--- src/rtl/parity_rx_pkg.sv ---
// -----------------------------------------------------------------------------
// parity_rx_pkg
// Shared definitions for the parity-framed serial receiver and its helpers.
//   rx_state_t      : receiver FSM states (IDLE, DATA, PARITY, STOP)
//   DEFAULT_DATA_W  : default number of data bits per frame
//   cnt_width()     : width of a counter that must reach the value w
// -----------------------------------------------------------------------------
package parity_rx_pkg;

  typedef enum logic [1:0] {
    IDLE   = 2'd0,
    DATA   = 2'd1,
    PARITY = 2'd2,
    STOP   = 2'd3
  } rx_state_t;

  localparam int DEFAULT_DATA_W = 8;

  // The bit counter has to hold the value w itself (it counts up to the full
  // word length without wrapping), hence w+1 distinct values.
  function automatic int cnt_width(input int w);
    return $clog2(w + 1);
  endfunction

endpackage

--- src/rtl/parity_acc.sv ---
// -----------------------------------------------------------------------------
// parity_acc
// Running XOR accumulator over a serial bit stream. Kept separate so that a
// future parity transmitter can reuse the same block.
//   clk     : clock, state updates on rising edge
//   rst_n   : asynchronous active-low reset, clears the accumulator
//   clear   : synchronous clear (takes priority over enable)
//   enable  : fold bit_in into the accumulator this cycle
//   bit_in  : serial bit to accumulate
//   parity  : current XOR of all bits accumulated since the last clear
// -----------------------------------------------------------------------------
module parity_acc (
  input  logic clk,
  input  logic rst_n,
  input  logic clear,
  input  logic enable,
  input  logic bit_in,
  output logic parity
);

  // Clear wins over enable so that a start-of-frame clear is never polluted
  // by a bit that happens to arrive on the same strobe.
  always_ff @(posedge clk or negedge rst_n) begin
    if (!rst_n) begin
      parity <= 1'b0;
    end else if (clear) begin
      parity <= 1'b0;
    end else if (enable) begin
      parity <= parity ^ bit_in;
    end
  end

endmodule

--- src/rtl/parity_frame_rx.sv ---
// -----------------------------------------------------------------------------
// parity_frame_rx
// Serial frame receiver: start bit (0), DATA_W data bits LSB first, one
// parity bit, one stop bit (1). Bits arrive one per cycle in which sin_valid
// is high; arbitrary gaps between strobes are allowed.
//   Parameters
//     DATA_W      : data bits per frame (1..16)
//     PARITY_ODD  : 0 = even parity, 1 = odd parity
//   Ports
//     clk         : clock, all state updates on rising edge
//     rst_n       : asynchronous active-low reset
//     sin         : serial line bit, sampled only when sin_valid=1
//     sin_valid   : bit strobe
//     data_out    : last received data word (held until next frame)
//     data_valid  : one-cycle pulse, a frame completed
//     parity_err  : parity status of the frame flagged by data_valid
//     frame_err   : stop-bit status of the frame flagged by data_valid
//     busy        : high while a frame is in progress
// All outputs come straight from flops.
// -----------------------------------------------------------------------------
module parity_frame_rx
  import parity_rx_pkg::*;
#(
  parameter int DATA_W     = DEFAULT_DATA_W,
  parameter int PARITY_ODD = 0
) (
  input  logic              clk,
  input  logic              rst_n,
  input  logic              sin,
  input  logic              sin_valid,
  output logic [DATA_W-1:0] data_out,
  output logic              data_valid,
  output logic              parity_err,
  output logic              frame_err,
  output logic              busy
);

  localparam int                CNT_W        = cnt_width(DATA_W);
  localparam logic [CNT_W-1:0]  LAST_BIT     = CNT_W'(DATA_W - 1);
  localparam logic              PARITY_SENSE = (PARITY_ODD != 0);

  rx_state_t         state;
  logic [CNT_W-1:0]  bit_cnt;
  logic [DATA_W-1:0] shift_reg;
  logic              acc_clear;
  logic              acc_enable;
  logic              acc_parity;

  // Bits arrive LSB first, so each new bit enters at the MSB end and the
  // register shifts right; after DATA_W bits the first one sits at bit 0.
  // Written without a part-select so that DATA_W=1 stays legal.
  function automatic logic [DATA_W-1:0] shift_in(input logic [DATA_W-1:0] cur,
                                                 input logic              b);
    logic [DATA_W-1:0] nxt;
    nxt             = cur >> 1;
    nxt[DATA_W-1]   = b;
    return nxt;
  endfunction

  // The accumulator restarts on a recognised start bit and folds in every
  // data bit and the parity bit; the stop bit is deliberately excluded.
  assign acc_clear  = sin_valid && (state == IDLE) && !sin;
  assign acc_enable = sin_valid && ((state == DATA) || (state == PARITY));

  parity_acc u_parity_acc (
    .clk    (clk),
    .rst_n  (rst_n),
    .clear  (acc_clear),
    .enable (acc_enable),
    .bit_in (sin),
    .parity (acc_parity)
  );

  // Receiver FSM with registered outputs. Nothing moves unless sin_valid is
  // high. On the stop bit the frame result is loaded into the output flops
  // and the FSM drops straight back to IDLE, so the strobe immediately after
  // the stop bit may already carry the next start bit. A low stop bit is
  // consumed as the stop bit (frame_err) and is never mistaken for a start.
  always_ff @(posedge clk or negedge rst_n) begin
    if (!rst_n) begin
      state      <= IDLE;
      bit_cnt    <= '0;
      shift_reg  <= '0;
      data_out   <= '0;
      data_valid <= 1'b0;
      parity_err <= 1'b0;
      frame_err  <= 1'b0;
      busy       <= 1'b0;
    end else begin
      data_valid <= 1'b0;
      if (sin_valid) begin
        case (state)
          IDLE: begin
            if (!sin) begin
              state   <= DATA;
              bit_cnt <= '0;
              busy    <= 1'b1;
            end
          end
          DATA: begin
            shift_reg <= shift_in(shift_reg, sin);
            bit_cnt   <= bit_cnt + CNT_W'(1);
            if (bit_cnt == LAST_BIT) begin
              state <= PARITY;
            end
          end
          PARITY: begin
            state <= STOP;
          end
          STOP: begin
            data_out   <= shift_reg;
            data_valid <= 1'b1;
            parity_err <= (acc_parity != PARITY_SENSE);
            frame_err  <= !sin;
            busy       <= 1'b0;
            state      <= IDLE;
          end
          default: begin
            state <= IDLE;
            busy  <= 1'b0;
          end
        endcase
      end
    end
  end

endmodule

--- config.mk ---
export PLATFORM = ihp-sg13g2
export DESIGN_NAME = parity_frame_rx
export DESIGN_NICKNAME = d
export VERILOG_FILES = /design/src/rtl/parity_rx_pkg.sv /design/src/rtl/parity_acc.sv /design/src/rtl/parity_frame_rx.sv
export SDC_FILE = /design/constraint.sdc
export NUM_CORES = 1
export LEC_CHECK = 0
export BUFFER_PORTS_ARGS = -buffer_cell sg13g2_buf_1
export CORE_ASPECT_RATIO = 1.25
export CORE_MARGIN = 24
export CORE_UTILIZATION = 39
export DETAILED_ROUTE_END_ITERATION = 8
export GPL_TIMING_DRIVEN = 0
export PLACE_DENSITY = 0.6
export SLEW_MARGIN = 20
export SYNTH_ARGS = -nofsm -noshare
export SYNTH_HDL_FRONTEND = slang
export SYNTH_SLANG_ARGS = --single-unit
--- constraint.sdc ---
create_clock -name clk -period 0.9 [get_ports clk]
set_input_delay 0.135 -clock clk [delete_from_list [all_inputs] [get_ports clk]]
set_output_delay 0.135 -clock clk [all_outputs]
set_load 0.005 [all_outputs]
--- ihp-sg13g2_excerpts/config.mk ---
# Excerpt of ihp-sg13g2/config.mk
# The design's config.mk overrides what is set with ?=.
export DONT_USE_CELLS += \
sg13g2_lgcp_1 \
sg13g2_sighold \
sg13g2_slgcp_1 \
sg13g2_dfrbp_2
export IO_PLACER_V ?= Metal2
export IO_PLACER_H ?= Metal3
export CORE_MARGIN ?= 17.5
export PLACE_DENSITY ?= 0.65
export MIN_ROUTING_LAYER    ?= Metal2
export MAX_ROUTING_LAYER    ?= Metal5
--- ihp-sg13g2_excerpts/tech.lef ---
# Excerpt of ihp-sg13g2/lef/sg13g2_tech.lef
LAYER Metal2
  TYPE ROUTING ;
  DIRECTION VERTICAL ;
  PITCH 0.48 ;
  WIDTH 0.20 ;
END Metal2
LAYER Metal3
  TYPE ROUTING ;
  DIRECTION HORIZONTAL ;
  PITCH 0.42 ;
  WIDTH 0.20 ;
END Metal3
LAYER Metal4
  TYPE ROUTING ;
  DIRECTION VERTICAL ;
  PITCH 0.48 ;
  WIDTH 0.20 ;
END Metal4
LAYER Metal5
  TYPE ROUTING ;
  DIRECTION HORIZONTAL ;
  PITCH 0.42 ;
  WIDTH 0.20 ;
END Metal5
# Excerpt of ihp-sg13g2/lef/sg13g2_stdcell.lef
SITE CoreSite
  CLASS CORE ;
  SIZE 0.48 BY 3.78 ;
END CoreSite
--- ihp-sg13g2_excerpts/setRC.tcl ---
# Excerpt of ihp-sg13g2/setRC.tcl
# kohm/um and pF/um, for estimates until the routed wires are extracted.
set_layer_rc -layer Metal2 -resistance 2.53519E-03 -capacitance 1.69121E-04
set_layer_rc -layer Metal3 -resistance 1.54329E-03 -capacitance 1.82832E-04
set_layer_rc -layer Metal4 -resistance 6.31424E-04 -capacitance 1.66454E-04
set_layer_rc -layer Metal5 -resistance 6.84051E-04 -capacitance 8.57431E-05
set_wire_rc -signal -resistance 2.07259E-03 -capacitance 1.73072E-04
set_wire_rc -clock -resistance 2.48603E-03 -capacitance 1.44812E-04
--- ihp-sg13g2_excerpts/cells.lib ---
/* An excerpt, not the whole library; the values are those that the flow read. It holds, for a
   selection of cell families, the type with the most total area after synthesis (run 1). It also
   covers part of the worst setup path after layout (run 1). Delay tables are given for some arcs of
   that path, cut to the rows and columns near its slews and loads. Of an arc's conditions, only
   those that set its delay on the path are kept. Everything else is left out. */
/* ihp-sg13g2/lib/sg13g2_stdcell_typ_1p20V_25C.lib */
library (sg13g2_stdcell_typ_1p20V_25C) {
  delay_model : table_lookup;
  capacitive_load_unit (1,pf);
  leakage_power_unit : "1pW";
  time_unit : "1ns";
  voltage_unit : "1V";
  input_threshold_pct_fall : 50;
  input_threshold_pct_rise : 50;
  nom_temperature : 25;
  nom_voltage : 1.2;
  output_threshold_pct_fall : 50;
  output_threshold_pct_rise : 50;
  slew_lower_threshold_pct_fall : 20;
  slew_lower_threshold_pct_rise : 20;
  slew_upper_threshold_pct_fall : 80;
  slew_upper_threshold_pct_rise : 80;
  operating_conditions (sg13g2_stdcell_typ_1p20V_25C) {
    process : 1;
    temperature : 25;
    voltage : 1.2;
  }
  lu_table_template (TIMING_DELAY_7x7ds1) {
    variable_1 : input_net_transition;
    variable_2 : total_output_net_capacitance;
  }
  cell (sg13g2_buf_16) {
    area : 45.36;
    pin (X) {
      direction : "output";
      function : "A";
      timing () {
        related_pin : "A";
        timing_sense : positive_unate;
        timing_type : combinational;
        cell_fall (TIMING_DELAY_7x7ds1) {
          index_1 ("0.0186, 0.0966, 0.174");
          index_2 ("0.001, 0.3744, 0.624");
          values ( \
            "0.0631229, 0.12956, 0.165312", \
            "0.100157, 0.167888, 0.203552", \
            "0.124746, 0.194519, 0.230303" \
          );
        }
      }
    }
    pin (A) {
      direction : "input";
      capacitance : 0.0170499;
    }
  }
  cell (sg13g2_buf_4) {
    area : 14.5152;
    pin (X) {
      direction : "output";
      function : "A";
      timing () {
        related_pin : "A";
        timing_sense : positive_unate;
        timing_type : combinational;
        cell_fall (TIMING_DELAY_7x7ds1) {
          index_1 ("0.0186, 0.0966");
          index_2 ("0.001, 0.0936");
          values ( \
            "0.0624446, 0.126646", \
            "0.0998451, 0.165055" \
          );
        }
      }
    }
    pin (A) {
      direction : "input";
      capacitance : 0.00370215;
    }
  }
  cell (sg13g2_buf_8) {
    area : 23.5872;
    cell_leakage_power : 692.69;
    pin (X) {
      direction : "output";
      function : "A";
    }
    pin (A) {
      direction : "input";
      capacitance : 0.00856578;
    }
  }
  cell (sg13g2_dfrbpq_1) {
    area : 48.9888;
    cell_leakage_power : 510.516;
    pin (Q) {
      direction : "output";
      function : "IQ";
    }
    pin (CLK) {
      direction : "input";
      capacitance : 0.00276968;
    }
    pin (D) {
      direction : "input";
      capacitance : 0.00141962;
    }
    pin (RESET_B) {
      direction : "input";
      capacitance : 0.00508666;
    }
    ff (IQ,IQN) {
      clear : "RESET_B'";
      clocked_on : "CLK";
      next_state : "D";
    }
  }
  cell (sg13g2_dfrbpq_2) {
    area : 50.8032;
    pin (Q) {
      direction : "output";
      function : "IQ";
      timing () {
        related_pin : "CLK";
        timing_sense : non_unate;
        timing_type : rising_edge;
        cell_rise (TIMING_DELAY_7x7ds1) {
          index_1 ("0.0186, 0.0966");
          index_2 ("0.001, 0.0468, 0.078");
          values ( \
            "0.167479, 0.239245, 0.282804", \
            "0.205028, 0.276785, 0.320311" \
          );
        }
      }
    }
    pin (CLK) {
      direction : "input";
      capacitance : 0.00277906;
    }
    pin (D) {
      direction : "input";
      capacitance : 0.00142328;
    }
    pin (RESET_B) {
      direction : "input";
      capacitance : 0.00513072;
    }
    ff (IQ,IQN) {
      clear : "RESET_B'";
      clocked_on : "CLK";
      next_state : "D";
    }
  }
  cell (sg13g2_mux2_1) {
    area : 18.144;
    cell_leakage_power : 246.339;
    pin (X) {
      direction : "output";
      function : "(!S*A0)+(S*A1)";
      timing () {
        related_pin : "S";
        timing_sense : negative_unate;
        timing_type : combinational;
        when : "(A0 * !A1)";
        cell_rise (TIMING_DELAY_7x7ds1) {
          index_1 ("0.0186, 0.0966");
          index_2 ("0.001, 0.0234");
          values ( \
            "0.115562, 0.184804", \
            "0.148863, 0.218209" \
          );
        }
      }
    }
    pin (A0) {
      direction : "input";
      capacitance : 0.00278055;
    }
    pin (A1) {
      direction : "input";
      capacitance : 0.00288461;
    }
    pin (S) {
      direction : "input";
      capacitance : 0.00505031;
    }
  }
  cell (sg13g2_nand3_1) {
    area : 9.072;
    pin (Y) {
      direction : "output";
      function : "!(A*B*C)";
      timing () {
        related_pin : "B";
        timing_sense : negative_unate;
        timing_type : combinational;
        cell_fall (TIMING_DELAY_7x7ds1) {
          index_1 ("0.0186, 0.0966, 0.174");
          index_2 ("0.001, 0.0234");
          values ( \
            "0.0533148, 0.188643", \
            "0.0793009, 0.223065", \
            "0.0964369, 0.254611" \
          );
        }
      }
    }
    pin (A) {
      direction : "input";
      capacitance : 0.00287977;
    }
    pin (B) {
      direction : "input";
      capacitance : 0.00300949;
    }
    pin (C) {
      direction : "input";
      capacitance : 0.00297917;
    }
  }
  cell (sg13g2_o21ai_1) {
    area : 9.072;
    cell_leakage_power : 126.64;
    pin (Y) {
      direction : "output";
      function : "!((A1+A2)*B1)";
    }
    pin (A1) {
      direction : "input";
      capacitance : 0.00337155;
    }
    pin (A2) {
      direction : "input";
      capacitance : 0.0033406;
    }
    pin (B1) {
      direction : "input";
      capacitance : 0.00320963;
    }
  }
}
# The excerpt's cells in the synthesized netlist (run 1)
# lib_cell count area_um2
set synth_cells_by_type {}
lappend synth_cells_by_type {dfrbpq_1 27 1322.7}
lappend synth_cells_by_type {mux2_1 16 290.3}
lappend synth_cells_by_type {o21ai_1 14 127.0}
lappend synth_cells_by_type {buf_8 3 70.8}
lappend synth_cells_by_type {buf_16 1 45.4}
lappend synth_cells_by_type {nand3_1 5 45.4}
lappend synth_cells_by_type {buf_4 2 29.0}
lappend synth_cells_by_type {{types not in the excerpt (13)} 27 246.7}
lappend synth_cells_by_type {{all cells} 95 2177.2}

# Cell delays on the worst setup path of the routed design (run 1)
# With extracted wires. A load is pins plus wire; the timer also models wire resistance, so a delay can differ from the table's value at that load.
dict set report layout_launch {
  path_type {register to register}
  launch_clock_arrival_ns 0.1948
}
# lib_cell arc edge_in_out input_wire_delay_ns input_transition_ns output_load_pF arc_delay_ns
set layout_arcs {}
lappend layout_arcs {dfrbpq_2 {CLK to Q} {rise to rise} 0.0000 0.0522 0.0178 0.2099}
lappend layout_arcs {buf_8 {A to X} {rise to rise} 0.0001 0.0487 0.0199 0.0778}
lappend layout_arcs {nand3_1 {B to Y} {rise to fall} 0.0002 0.0244 0.0070 0.0916}
lappend layout_arcs {buf_4 {A to X} {fall to fall} 0.0001 0.0864 0.0145 0.1044}
lappend layout_arcs {buf_8 {A to X} {fall to fall} 0.0002 0.0278 0.0257 0.0760}
lappend layout_arcs {buf_16 {A to X} {fall to fall} 0.0005 0.0250 0.0440 0.0736}
lappend layout_arcs {mux2_1 {S to X} {fall to rise} 0.0003 0.0240 0.0049 0.1300}
dict set report layout_capture {
  t_arrival_ns 0.9596
  required_ns 0.9746
  setup_slack_ns 0.0150
}

==> flow_metrics.env, run 1 <==
export IMPL_grt_util_all_layers_pct=3.291
export IMPL_endpoint_kind="flip-flop"
export IMPL_drc=0
export IMPL_antennaDiodeCount=0
export IMPL_taps=0
export IMPL_place_area_sq_um=2337
export IMPL_wl_per_cell_microns=26.37
export IMPL_powerDensity_nw_per_um2=1645
export IMPL_synth_area_leaders="dfrbpq_1 (61%), mux2_1 (13%), o21ai_1 (5.8%)"
export IMPL_hp_class="in -> reg"
export IMPL_viasPerCell=6.140
export IMPL_synth_nets=99
export IMPL_ioPinCount=16
export IMPL_avgSynthCellArea_sq_um=22.92
export IMPL_syn_to_final_growth_pct=15.33
export IMPL_drtIter0Drc=31
export IMPL_dpl_hpwl_mm=2.457
export IMPL_fmax_mhz=1130
export IMPL_final_cell_mix="dfrbpq_1 (25), buf_1 (25), mux2_1 (16), o21ai_1 (14)"
export IMPL_seq_area_frac_synth_pct=60.75
export IMPL_ctsHoldBuffers=0
export IMPL_antenna_found_initial=0
export IMPL_fin_area_sq_um=2511
export IMPL_path_class="reg -> reg"
export IMPL_final_max_slew_viol_count=0
export IMPL_synth_seq_cells=27
export IMPL_cts_tree="built"
export IMPL_clock_skew_ns=0.007094
export IMPL_synth_top_cell_by_area="dfrbpq_1"
export IMPL_cts_sinks=27
export IMPL_dp_cells=117
export IMPL_die_y_microns=131.5
export IMPL_irDropWorstVdd_mv=6.916
export IMPL_cts_path_max_buffers=2
export IMPL_setup_viol=0
export IMPL_die_area_sq_um=15100
export IMPL_die_w_microns=114.8
export IMPL_synth_top_area_share_pct=60.75
export IMPL_vias=792
export IMPL_row_count=21
export IMPL_clk_pin_slew_worst_paths_ns=0.05
export IMPL_drive_gt1_share_pct=12.40
export IMPL_root_buffer="buf_4"
export IMPL_synth_comb_area_leader="multiplexers"
export IMPL_fin_cells=129
export IMPL_ant_nets=0
export IMPL_portBuffers=14
export IMPL_synth_xor_xnor_area_share_pct=1.333
export IMPL_final_setup_tns_ns=0
export IMPL_combinationalPowerShare_pct=26.9
export IMPL_postSynthCellCount=95
export IMPL_ys_warn_count=1
export IMPL_clkPwrFrac_pct=11.0
export IMPL_worstMarginPinSlew_ns=0.2548
export IMPL_sw_frac_of_total_pct=21.66
export IMPL_p_total_mw=4.130
export IMPL_cap_violations=0
export IMPL_seq_power_share_pct=62.1
export IMPL_layout_nets=134
export IMPL_drv_fanout=0
export IMPL_muxShareOfSynthArea_pct=13.33
export IMPL_min_period_ns=0.8850
export IMPL_status="finished clean"
export IMPL_synthesis_area_sq_um=2177
export IMPL_h_tree_depth=2
export IMPL_insertion_delay_ns=0.19
export IMPL_hold_viol=0
export IMPL_firstDrtPassIters=4
export IMPL_grt_max_degree=9
export IMPL_cp_max_fo=8
export IMPL_p_sw_mw=0.8946
export IMPL_fin_crit_sh_pct=98.33
export IMPL_yosys_area_share_simple_pct=8.583
export IMPL_internal_power_mw=3.236
export IMPL_worst_ep_arrival_time_ns=0.96
export IMPL_grt_pass1_wl_mm=5.212
export IMPL_grt_pass1_vias=797
export IMPL_critPathRequiredTime_ns=0.97
export IMPL_cts_made_buffers=5
export IMPL_ys_types=20
export IMPL_synth_compound_area_share_pct=7.832
export IMPL_slew_headroom_pct=89.84
export IMPL_power_leakage_nw=190.9
export IMPL_rsz0062_at_grt="yes"
export IMPL_worst_setup_path_start_kind="flip-flop"
export IMPL_routabilityCongestion=0.4567
export IMPL_grt_ovfl_total=0
export IMPL_finalWirelength_mm=3.402
export IMPL_start_util_pct=41.11
export IMPL_coreArea_sq_um=5296
-- cell type report --
| class | instances | area (sq um) |
|---|---|---|
| Fill cell | 300 | 2785 |
| Sequential cell | 27 | 1326 |
| Multi-Input combinational cell | 56 | 676.8 |
| Timing Repair Buffer | 29 | 297.6 |
| Buffer | 5 | 99.79 |
| Clock buffer | 5 | 72.58 |
| Inverter | 6 | 32.66 |
| Clock inverter | 1 | 5.443 |
-- path summary, 6_finish.rpt --
| check | startpoint | endpoint | slack [ns] | depth (start not counted) |
|---|---|---|---|---|
| max | state[1] | data_out[6] | 0.01 | 6 |
| min | sin_valid | u_parity_acc.parity | 0.07 | 2 |
| max reg2reg | state[1] | data_out[6] | 0.01 | 6 |
| min reg2reg | parity_err | parity_err | 0.29 | 2 |
| max in group asynchronous | rst_n | data_out[3] | 0.24 | 3 |
| min in group asynchronous | rst_n | frame_err | 0.33 | 2 |
-- logic make-up after synthesis --
group | count (synthesis)
and+or+nand+nor | 20
muxes | 16
xor gates and xnor gates | 2
DFF | 27
buffers and inverters | 12
AOI/OAI and AO/OA | 18
-- critical path: stages, from the launching register on --
cell      delay [ns]
dfrbpq_2        0.21
buf_8           0.08
nand3_1         0.09
buf_4           0.10
buf_8           0.08
buf_16          0.07
mux2_1          0.13
-- layer usage --
metal / GRT usage [%] / wire, microns / share of wire [%] / up-vias
Metal1: - / - / - / 424
Metal2: 8.033 / 1877 / 55 / 360
Metal3: 5.362 / 1494 / 44 / 8
Metal4: 0 / 29 / 0.85 / 0
Metal5: 0 / 0 / 0 / -
-- cells in the mapped netlist (all sizes together) --
cell	count
nand3b	1
and4	1
a22oi	1
a221oi	1
buf	6
nor3	2
dfrbpq	27
a21oi	2
or4	1
o21ai	14
nand3	5
nand2	4
inv	6
mux2	16
xor2	2
nor2b	4
nor2	1
nand2b	1
-- power by group through the flow --
stage	Clock, mW	Combinational, mW	Sequential, mW
floorplan	0	0.748	2.54
global placement	0	0.985	2.57
detailed placement	0	1.03	2.59
CTS	0.466	1.05	2.57
global route	0.508	1.23	2.62
finish	0.454	1.11	2.56
-- stage by stage --
| step | hold WS, ns | setup WS [ns] | utilization, % |
|---|---|---|---|
| floorplan | 0.2162 | 0.1230 | - |
| detailed placement | 0.2757 | -0.3141 | 44.12 |
| global placement | 0.2707 | -0.1484 | 43.03 |
| finish | 0.07335 | 0.01499 | 47.41 |
| global route | 0.06996 | -0.02872 | 47.41 |
| CTS | 0.06809 | 0.02112 | 46.11 |
-- timing repair --
item	in CTS	in global routing
setup buffers	3	4
resized for setup	10	2
pin swaps	1	1
setup endpoints to repair	22	8
Power figures use the tool's default switching activity.
==> run 2: changes to the inputs <==
- ABC_AREA: default -> 1
==> flow_metrics.env, run 2 <==
export IMPL_status="finished clean"
export IMPL_drc=0
export IMPL_cts_tree="built"
export IMPL_synth_nets=129
export IMPL_synth_seq_cells=27
export IMPL_worstMarginPinSlew_ns=0.2315
export IMPL_fin_crit_sh_pct=93.65
export IMPL_ctsHoldBuffers=0
export IMPL_muxShareOfSynthArea_pct=1.679
export IMPL_synth_area_leaders="dfrbpq_1 (61%), nand2_1 (9.4%), a21oi_1 (5.5%)"
export IMPL_die_area_sq_um=15040
export IMPL_clk_pin_slew_worst_paths_ns=0.05
export IMPL_syn_to_final_growth_pct=18.14
export IMPL_portBuffers=15
export IMPL_synth_flop_cell="dfrbpq_1"
export IMPL_dp_cells=148
export IMPL_grt_max_degree=9
export IMPL_endpoint_kind="flip-flop"
export IMPL_critPathRequiredTime_ns=0.96
export IMPL_drtIter0Drc=34
export IMPL_irDropWorstVdd_mv=9.166
export IMPL_multi_input_area_sq_um=711.2
export IMPL_synth_compound_area_share_pct=10.33
export IMPL_synth_top_cell_by_area="dfrbpq_1"
export IMPL_yosys_area_share_simple_pct=19.73
export IMPL_synth_top_area_share_pct=61.21
export IMPL_setup_viol=0
export IMPL_power_leakage_nw=183.3
export IMPL_synth_most_common_cell="nand2_1"
export IMPL_drv_fanout=0
export IMPL_ys_types=18
export IMPL_row_count=21
export IMPL_vias=908
export IMPL_synthesis_area_sq_um=2161
export IMPL_final_cell_mix="nand2_1 (27), buf_1 (27), dfrbpq_1 (25), inv_1 (13), a21oi_1 (13)"
export IMPL_wl_per_cell_microns=21.49
export IMPL_antenna_found_initial=0
export IMPL_synth_comb_area_leader="simple AND/OR/NAND/NOR gates"
export IMPL_cp_max_fo=8
export IMPL_p_total_mw=4.081
export IMPL_layout_nets=169
export IMPL_dp_slack_ns=-0.3423
export IMPL_finalWirelength_mm=3.524
export IMPL_rsz0062_at_grt="no"
export IMPL_h_tree_depth=2
export IMPL_synth_common_cells="nand2_1 (28), dfrbpq_1 (27), nor2_1 (14)"
export IMPL_fin_area_sq_um=2553
export IMPL_coreArea_sq_um=5258
export IMPL_cts_made_buffers=5
export IMPL_taps=0
export IMPL_viasPerCell=5.537
export IMPL_firstDrtPassIters=4
export IMPL_insertion_delay_ns=0.19
export IMPL_cts_path_max_buffers=2
export IMPL_grt_ovfl_total=0
export IMPL_place_area_sq_um=2328
export IMPL_setup_slack_ns=0.05712
export IMPL_post_route_util_pct=48.55
export IMPL_fill_cells=309
export IMPL_clock_skew_ns=0.004738
export IMPL_hold_viol=0
export IMPL_avgSynthCellArea_sq_um=17.29
export IMPL_path_class="reg -> reg"
export IMPL_dpl_hpwl_mm=2.641
export IMPL_die_w_microns=114.6
export IMPL_worst_setup_path_start_kind="flip-flop"
export IMPL_grt_util_all_layers_pct=3.333
export IMPL_grt_pass1_vias=912
export IMPL_grt_pass1_wl_mm=5.544
export IMPL_routabilityCongestion=0.4588
export IMPL_antennaDiodeCount=0
export IMPL_final_max_slew_viol_count=0
export IMPL_synth_xor_xnor_area_share_pct=0.6717
export IMPL_seq_area_frac_synth_pct=61.21
export IMPL_postSynthCellCount=125
export IMPL_min_period_ns=0.8429
export IMPL_ioPinCount=16
export IMPL_start_util_pct=41.10
export IMPL_final_setup_tns_ns=0
export IMPL_cap_violations=0
export IMPL_ys_warn_count=1
export IMPL_fmax_mhz=1186
export IMPL_worst_ep_arrival_time_ns=0.91
export IMPL_hold_ws_ns=0.1658
export IMPL_regArea_sq_um=1326
export IMPL_fin_cells=164
export IMPL_cts_sinks=27
export IMPL_ant_nets=0
export IMPL_powerDensity_nw_per_um2=1599
export IMPL_hp_class="in -> reg"
export IMPL_root_buffer="buf_4"
export IMPL_slew_headroom_pct=90.77
export IMPL_die_y_microns=131.2
export IMPL_drive_gt1_share_pct=17.07
==> run 2: cell type report <==
cell class | count | area share [%]
flip-flops and latches | 27 | 51.95
multi-input cells | 81 | 27.86
repair buffers | 33 | 11.73
inverters | 15 | 3.554
clock buffers | 5 | 2.843
plain buffers | 2 | 1.848
clock inverters | 1 | 0.2132
==> run 2: final timing paths <==
| kind | to | cells past startpoint | slack, ns | from |
|---|---|---|---|---|
| max | shift_reg[6] | 8 | 0.06 | state[0] |
| min | frame_err | 2 | 0.17 | sin |
| max reg2reg | shift_reg[6] | 8 | 0.06 | state[0] |
| min reg2reg | shift_reg[5] | 2 | 0.29 | shift_reg[6] |
| max in group asynchronous | data_out[3] | 4 | 0.12 | rst_n |
| min in group asynchronous | shift_reg[5] | 2 | 0.31 | rst_n |
==> run 2: where the power goes <==
part           switching (mW)  internal, mW  total (mW)
registers               0.205          2.37        2.58
clock network           0.241         0.209       0.450
logic                   0.553         0.503        1.06
==> run 2: worst max-delay path, cell delays in order (launching register included) <==
cell,delay [ns]
dfrbpq_2,0.23
inv_4,0.04
nor2_2,0.06
inv_2,0.04
nor2_2,0.09
buf_8,0.10
buf_8,0.08
nand2_2,0.04
o21ai_1,0.04
==> run 2: cells by family after synthesis <==
family          after synthesis
mux                           2
buf+inv                      17
flops                        27
compound gates               24
simple gates                 54
xor+xnor                      1
==> run 2: repair_timing <==
| action | in CTS | in global routing |
|---|---|---|
| gates cloned | 0 | 0 |
| setup buffers | 7 | 4 |
| endpoints found under the setup margin | 24 | 27 |
| resized for setup | 14 | 6 |
| endpoints found under the hold margin | 0 | 0 |
| pin swaps | 3 | 3 |
==> run 2: per-layer routing <==
layer | global-route usage [%] | wire length (microns) | part of all wire (%) | vias to the layer above
Metal1 | - | - | - | 500
Metal2 | 8.106 | 1931 | 55 | 406
Metal3 | 5.461 | 1588 | 45 | 2
Metal4 | 0 | 4 | 0.11 | 0
Metal5 | 0 | 0 | 0 | -
==> run 3: changes to the inputs <==
--- a/config.mk
+++ b/config.mk
@@ -12,2 +12,3 @@
 export CORE_UTILIZATION = 39
+export CTS_CLUSTER_SIZE = 7
 export DETAILED_ROUTE_END_ITERATION = 8
==> constraint.sdc (replaced) <==
create_clock -name clk -period 0.9 [get_ports clk]
set_input_delay 0.09 -clock clk [delete_from_list [all_inputs] [get_ports clk]]
set_output_delay 0.09 -clock clk [all_outputs]
set_load 0.005 [all_outputs]
==> flow_metrics.env, run 3 (synthesized netlist as in run 2, its figures left out) <==
export IMPL_grt_max_degree=9
export IMPL_status="finished clean"
export IMPL_dpl_hpwl_mm=2.641
export IMPL_start_util_pct=41.10
export IMPL_syn_to_final_growth_pct=18.05
export IMPL_min_period_ns=0.8423
export IMPL_portBuffers=15
export IMPL_rr_worst_depth=8
export IMPL_hp_start="sin"
export IMPL_layout_commonest_cell="buf_1"
export IMPL_final_setup_tns_ns=0
export IMPL_drive_gt1_share_pct=16.46
export IMPL_insertion_delay_ns=0.19
export IMPL_die_w_microns=114.6
export IMPL_hold_viol=0
export IMPL_power_leakage_nw=183.2
export IMPL_metal4_length_microns=15
export IMPL_critPathRequiredTime_ns=0.96
export IMPL_post_route_util_pct=48.52
export IMPL_place_area_sq_um=2328
export IMPL_rr_startpoint="state[0]"
export IMPL_hp_class="in -> reg"
export IMPL_dr_wl_metal3_mm=1.579
export IMPL_setup_viol=0
export IMPL_die_area_sq_um=15040
export IMPL_wirelength_metal2_mm=1.926
export IMPL_die_y_microns=131.2
export IMPL_ant_nets=0
export IMPL_h_tree_depth=2
export IMPL_final_max_slew_viol_count=0
export IMPL_cp_max_fo=8
export IMPL_taps=0
export IMPL_wl_per_cell_microns=21.46
export IMPL_cts_sinks=27
export IMPL_coreArea_sq_um=5258
export IMPL_clock_skew_ns=0.004367
export IMPL_slew_headroom_pct=90.43
export IMPL_root_buffer="buf_4"
export IMPL_worst_ep_arrival_time_ns=0.91
export IMPL_grt_pass1_wl_mm=5.544
export IMPL_clk_pin_slew_worst_paths_ns=0.05
export IMPL_ioPinCount=16
export IMPL_rsz0062_at_grt="no"
export IMPL_cts_path_max_buffers=2
export IMPL_endpoint_kind="flip-flop"
export IMPL_layout_nets=169
export IMPL_viasPerCell=5.555
export IMPL_grt_pass1_vias=912
export IMPL_path_class="reg -> reg"
export IMPL_hold_ws_ns=0.1224
export IMPL_p_total_mw=4.078
export IMPL_fin_crit_sh_pct=93.59
export IMPL_rrSetupSlack_ns=0.06
export IMPL_fin_area_sq_um=2551
export IMPL_firstDrtPassIters=4
export IMPL_worstMarginPinSlew_ns=0.2400
export IMPL_cts_made_buffers=5
export IMPL_antennaDiodeCount=0
export IMPL_finalWirelength_mm=3.520
export IMPL_ctsHoldBuffers=0
export IMPL_regToRegEndpoint="shift_reg[6]"
export IMPL_routabilityCongestion=0.4588
export IMPL_cts_tree="built"
export IMPL_grt_util_all_layers_pct=3.333
export IMPL_drc=0
export IMPL_whs_path_depth=2
export IMPL_antenna_found_initial=0
export IMPL_irDropWorstVdd_mv=9.157
export IMPL_row_count=21
export IMPL_drtIter0Drc=34
export IMPL_powerDensity_nw_per_um2=1599
export IMPL_drv_fanout=0
export IMPL_vias=911
export IMPL_cap_violations=0
export IMPL_grt_ovfl_total=0
export IMPL_hold_path_end="frame_err"
export IMPL_final_cell_mix="buf_1 (28), nand2_1 (27), dfrbpq_1 (25), inv_1 (13), a21oi_1 (13)"
export IMPL_fmax_mhz=1187
export IMPL_worst_setup_path_start_kind="flip-flop"
run 3: cell count changes in the layout (fill, tap and decap cells not counted):
cell	previous run	this run
buf_1	27	28
buf_2	2	1
run 3: area by class of cell:
cell class | instances | area [sq um]
fillers | 310 | 2707
inverters | 15 | 90.72
clock inverters | 1 | 5.443
flip-flops and latches | 27 | 1326
repair buffers | 33 | 297.6
plain buffers | 2 | 47.17
multi-input cells | 81 | 711.2
clock buffers | 5 | 72.58
run 3: how the worst max path moves through the flow:
stage / from / end
detailed placement: state[1] / data_out[6]
finish: state[0] / shift_reg[6]
global placement: rst_n / bit_cnt[2]
global route: state[0] / shift_reg[6]
floorplan: state[0] / shift_reg[6]
CTS: state[0] / shift_reg[4]
run 3: where the power goes:
| part | internal, mW | total [mW] | switching [mW] |
|---|---|---|---|
| clock network | 0.209 | 0.448 | 0.240 |
| logic | 0.503 | 1.05 | 0.552 |
| registers | 2.37 | 2.58 | 0.205 |
| total | 3.08 | 4.08 | 0.996 |
run 3: what timing repair did:
item | in CTS | in global routing
resized for setup | 14 | 5
setup endpoints to repair | 24 | 19
pin swaps | 3 | 3
setup buffers | 7 | 4
run 3: worst max-delay path, stage by stage (launching register included):
cell	delay, ns
dfrbpq_2	0.23
inv_4	0.04
nor2_2	0.06
inv_2	0.04
nor2_2	0.09
buf_8	0.10
buf_8	0.08
nand2_2	0.04
o21ai_1	0.04
run 3: layer usage:
layer | vias to the layer above | part of all wire, % | track usage (%)
Metal2 | 403 | 55 | 8.106
Metal1 | 500 | - | -
Metal4 | 0 | 0.43 | 0
Metal3 | 8 | 45 | 5.461
Metal5 | - | 0 | 0
run 3: metrics by stage:
step | std cells | setup WS (ns)
floorplan | 125 | 0.06616
global placement | 140 | -0.07710
detailed placement | 148 | -0.3423
CTS | 161 | 0.006437
global route | 164 | 0.0004975
finish | 164 | 0.05766
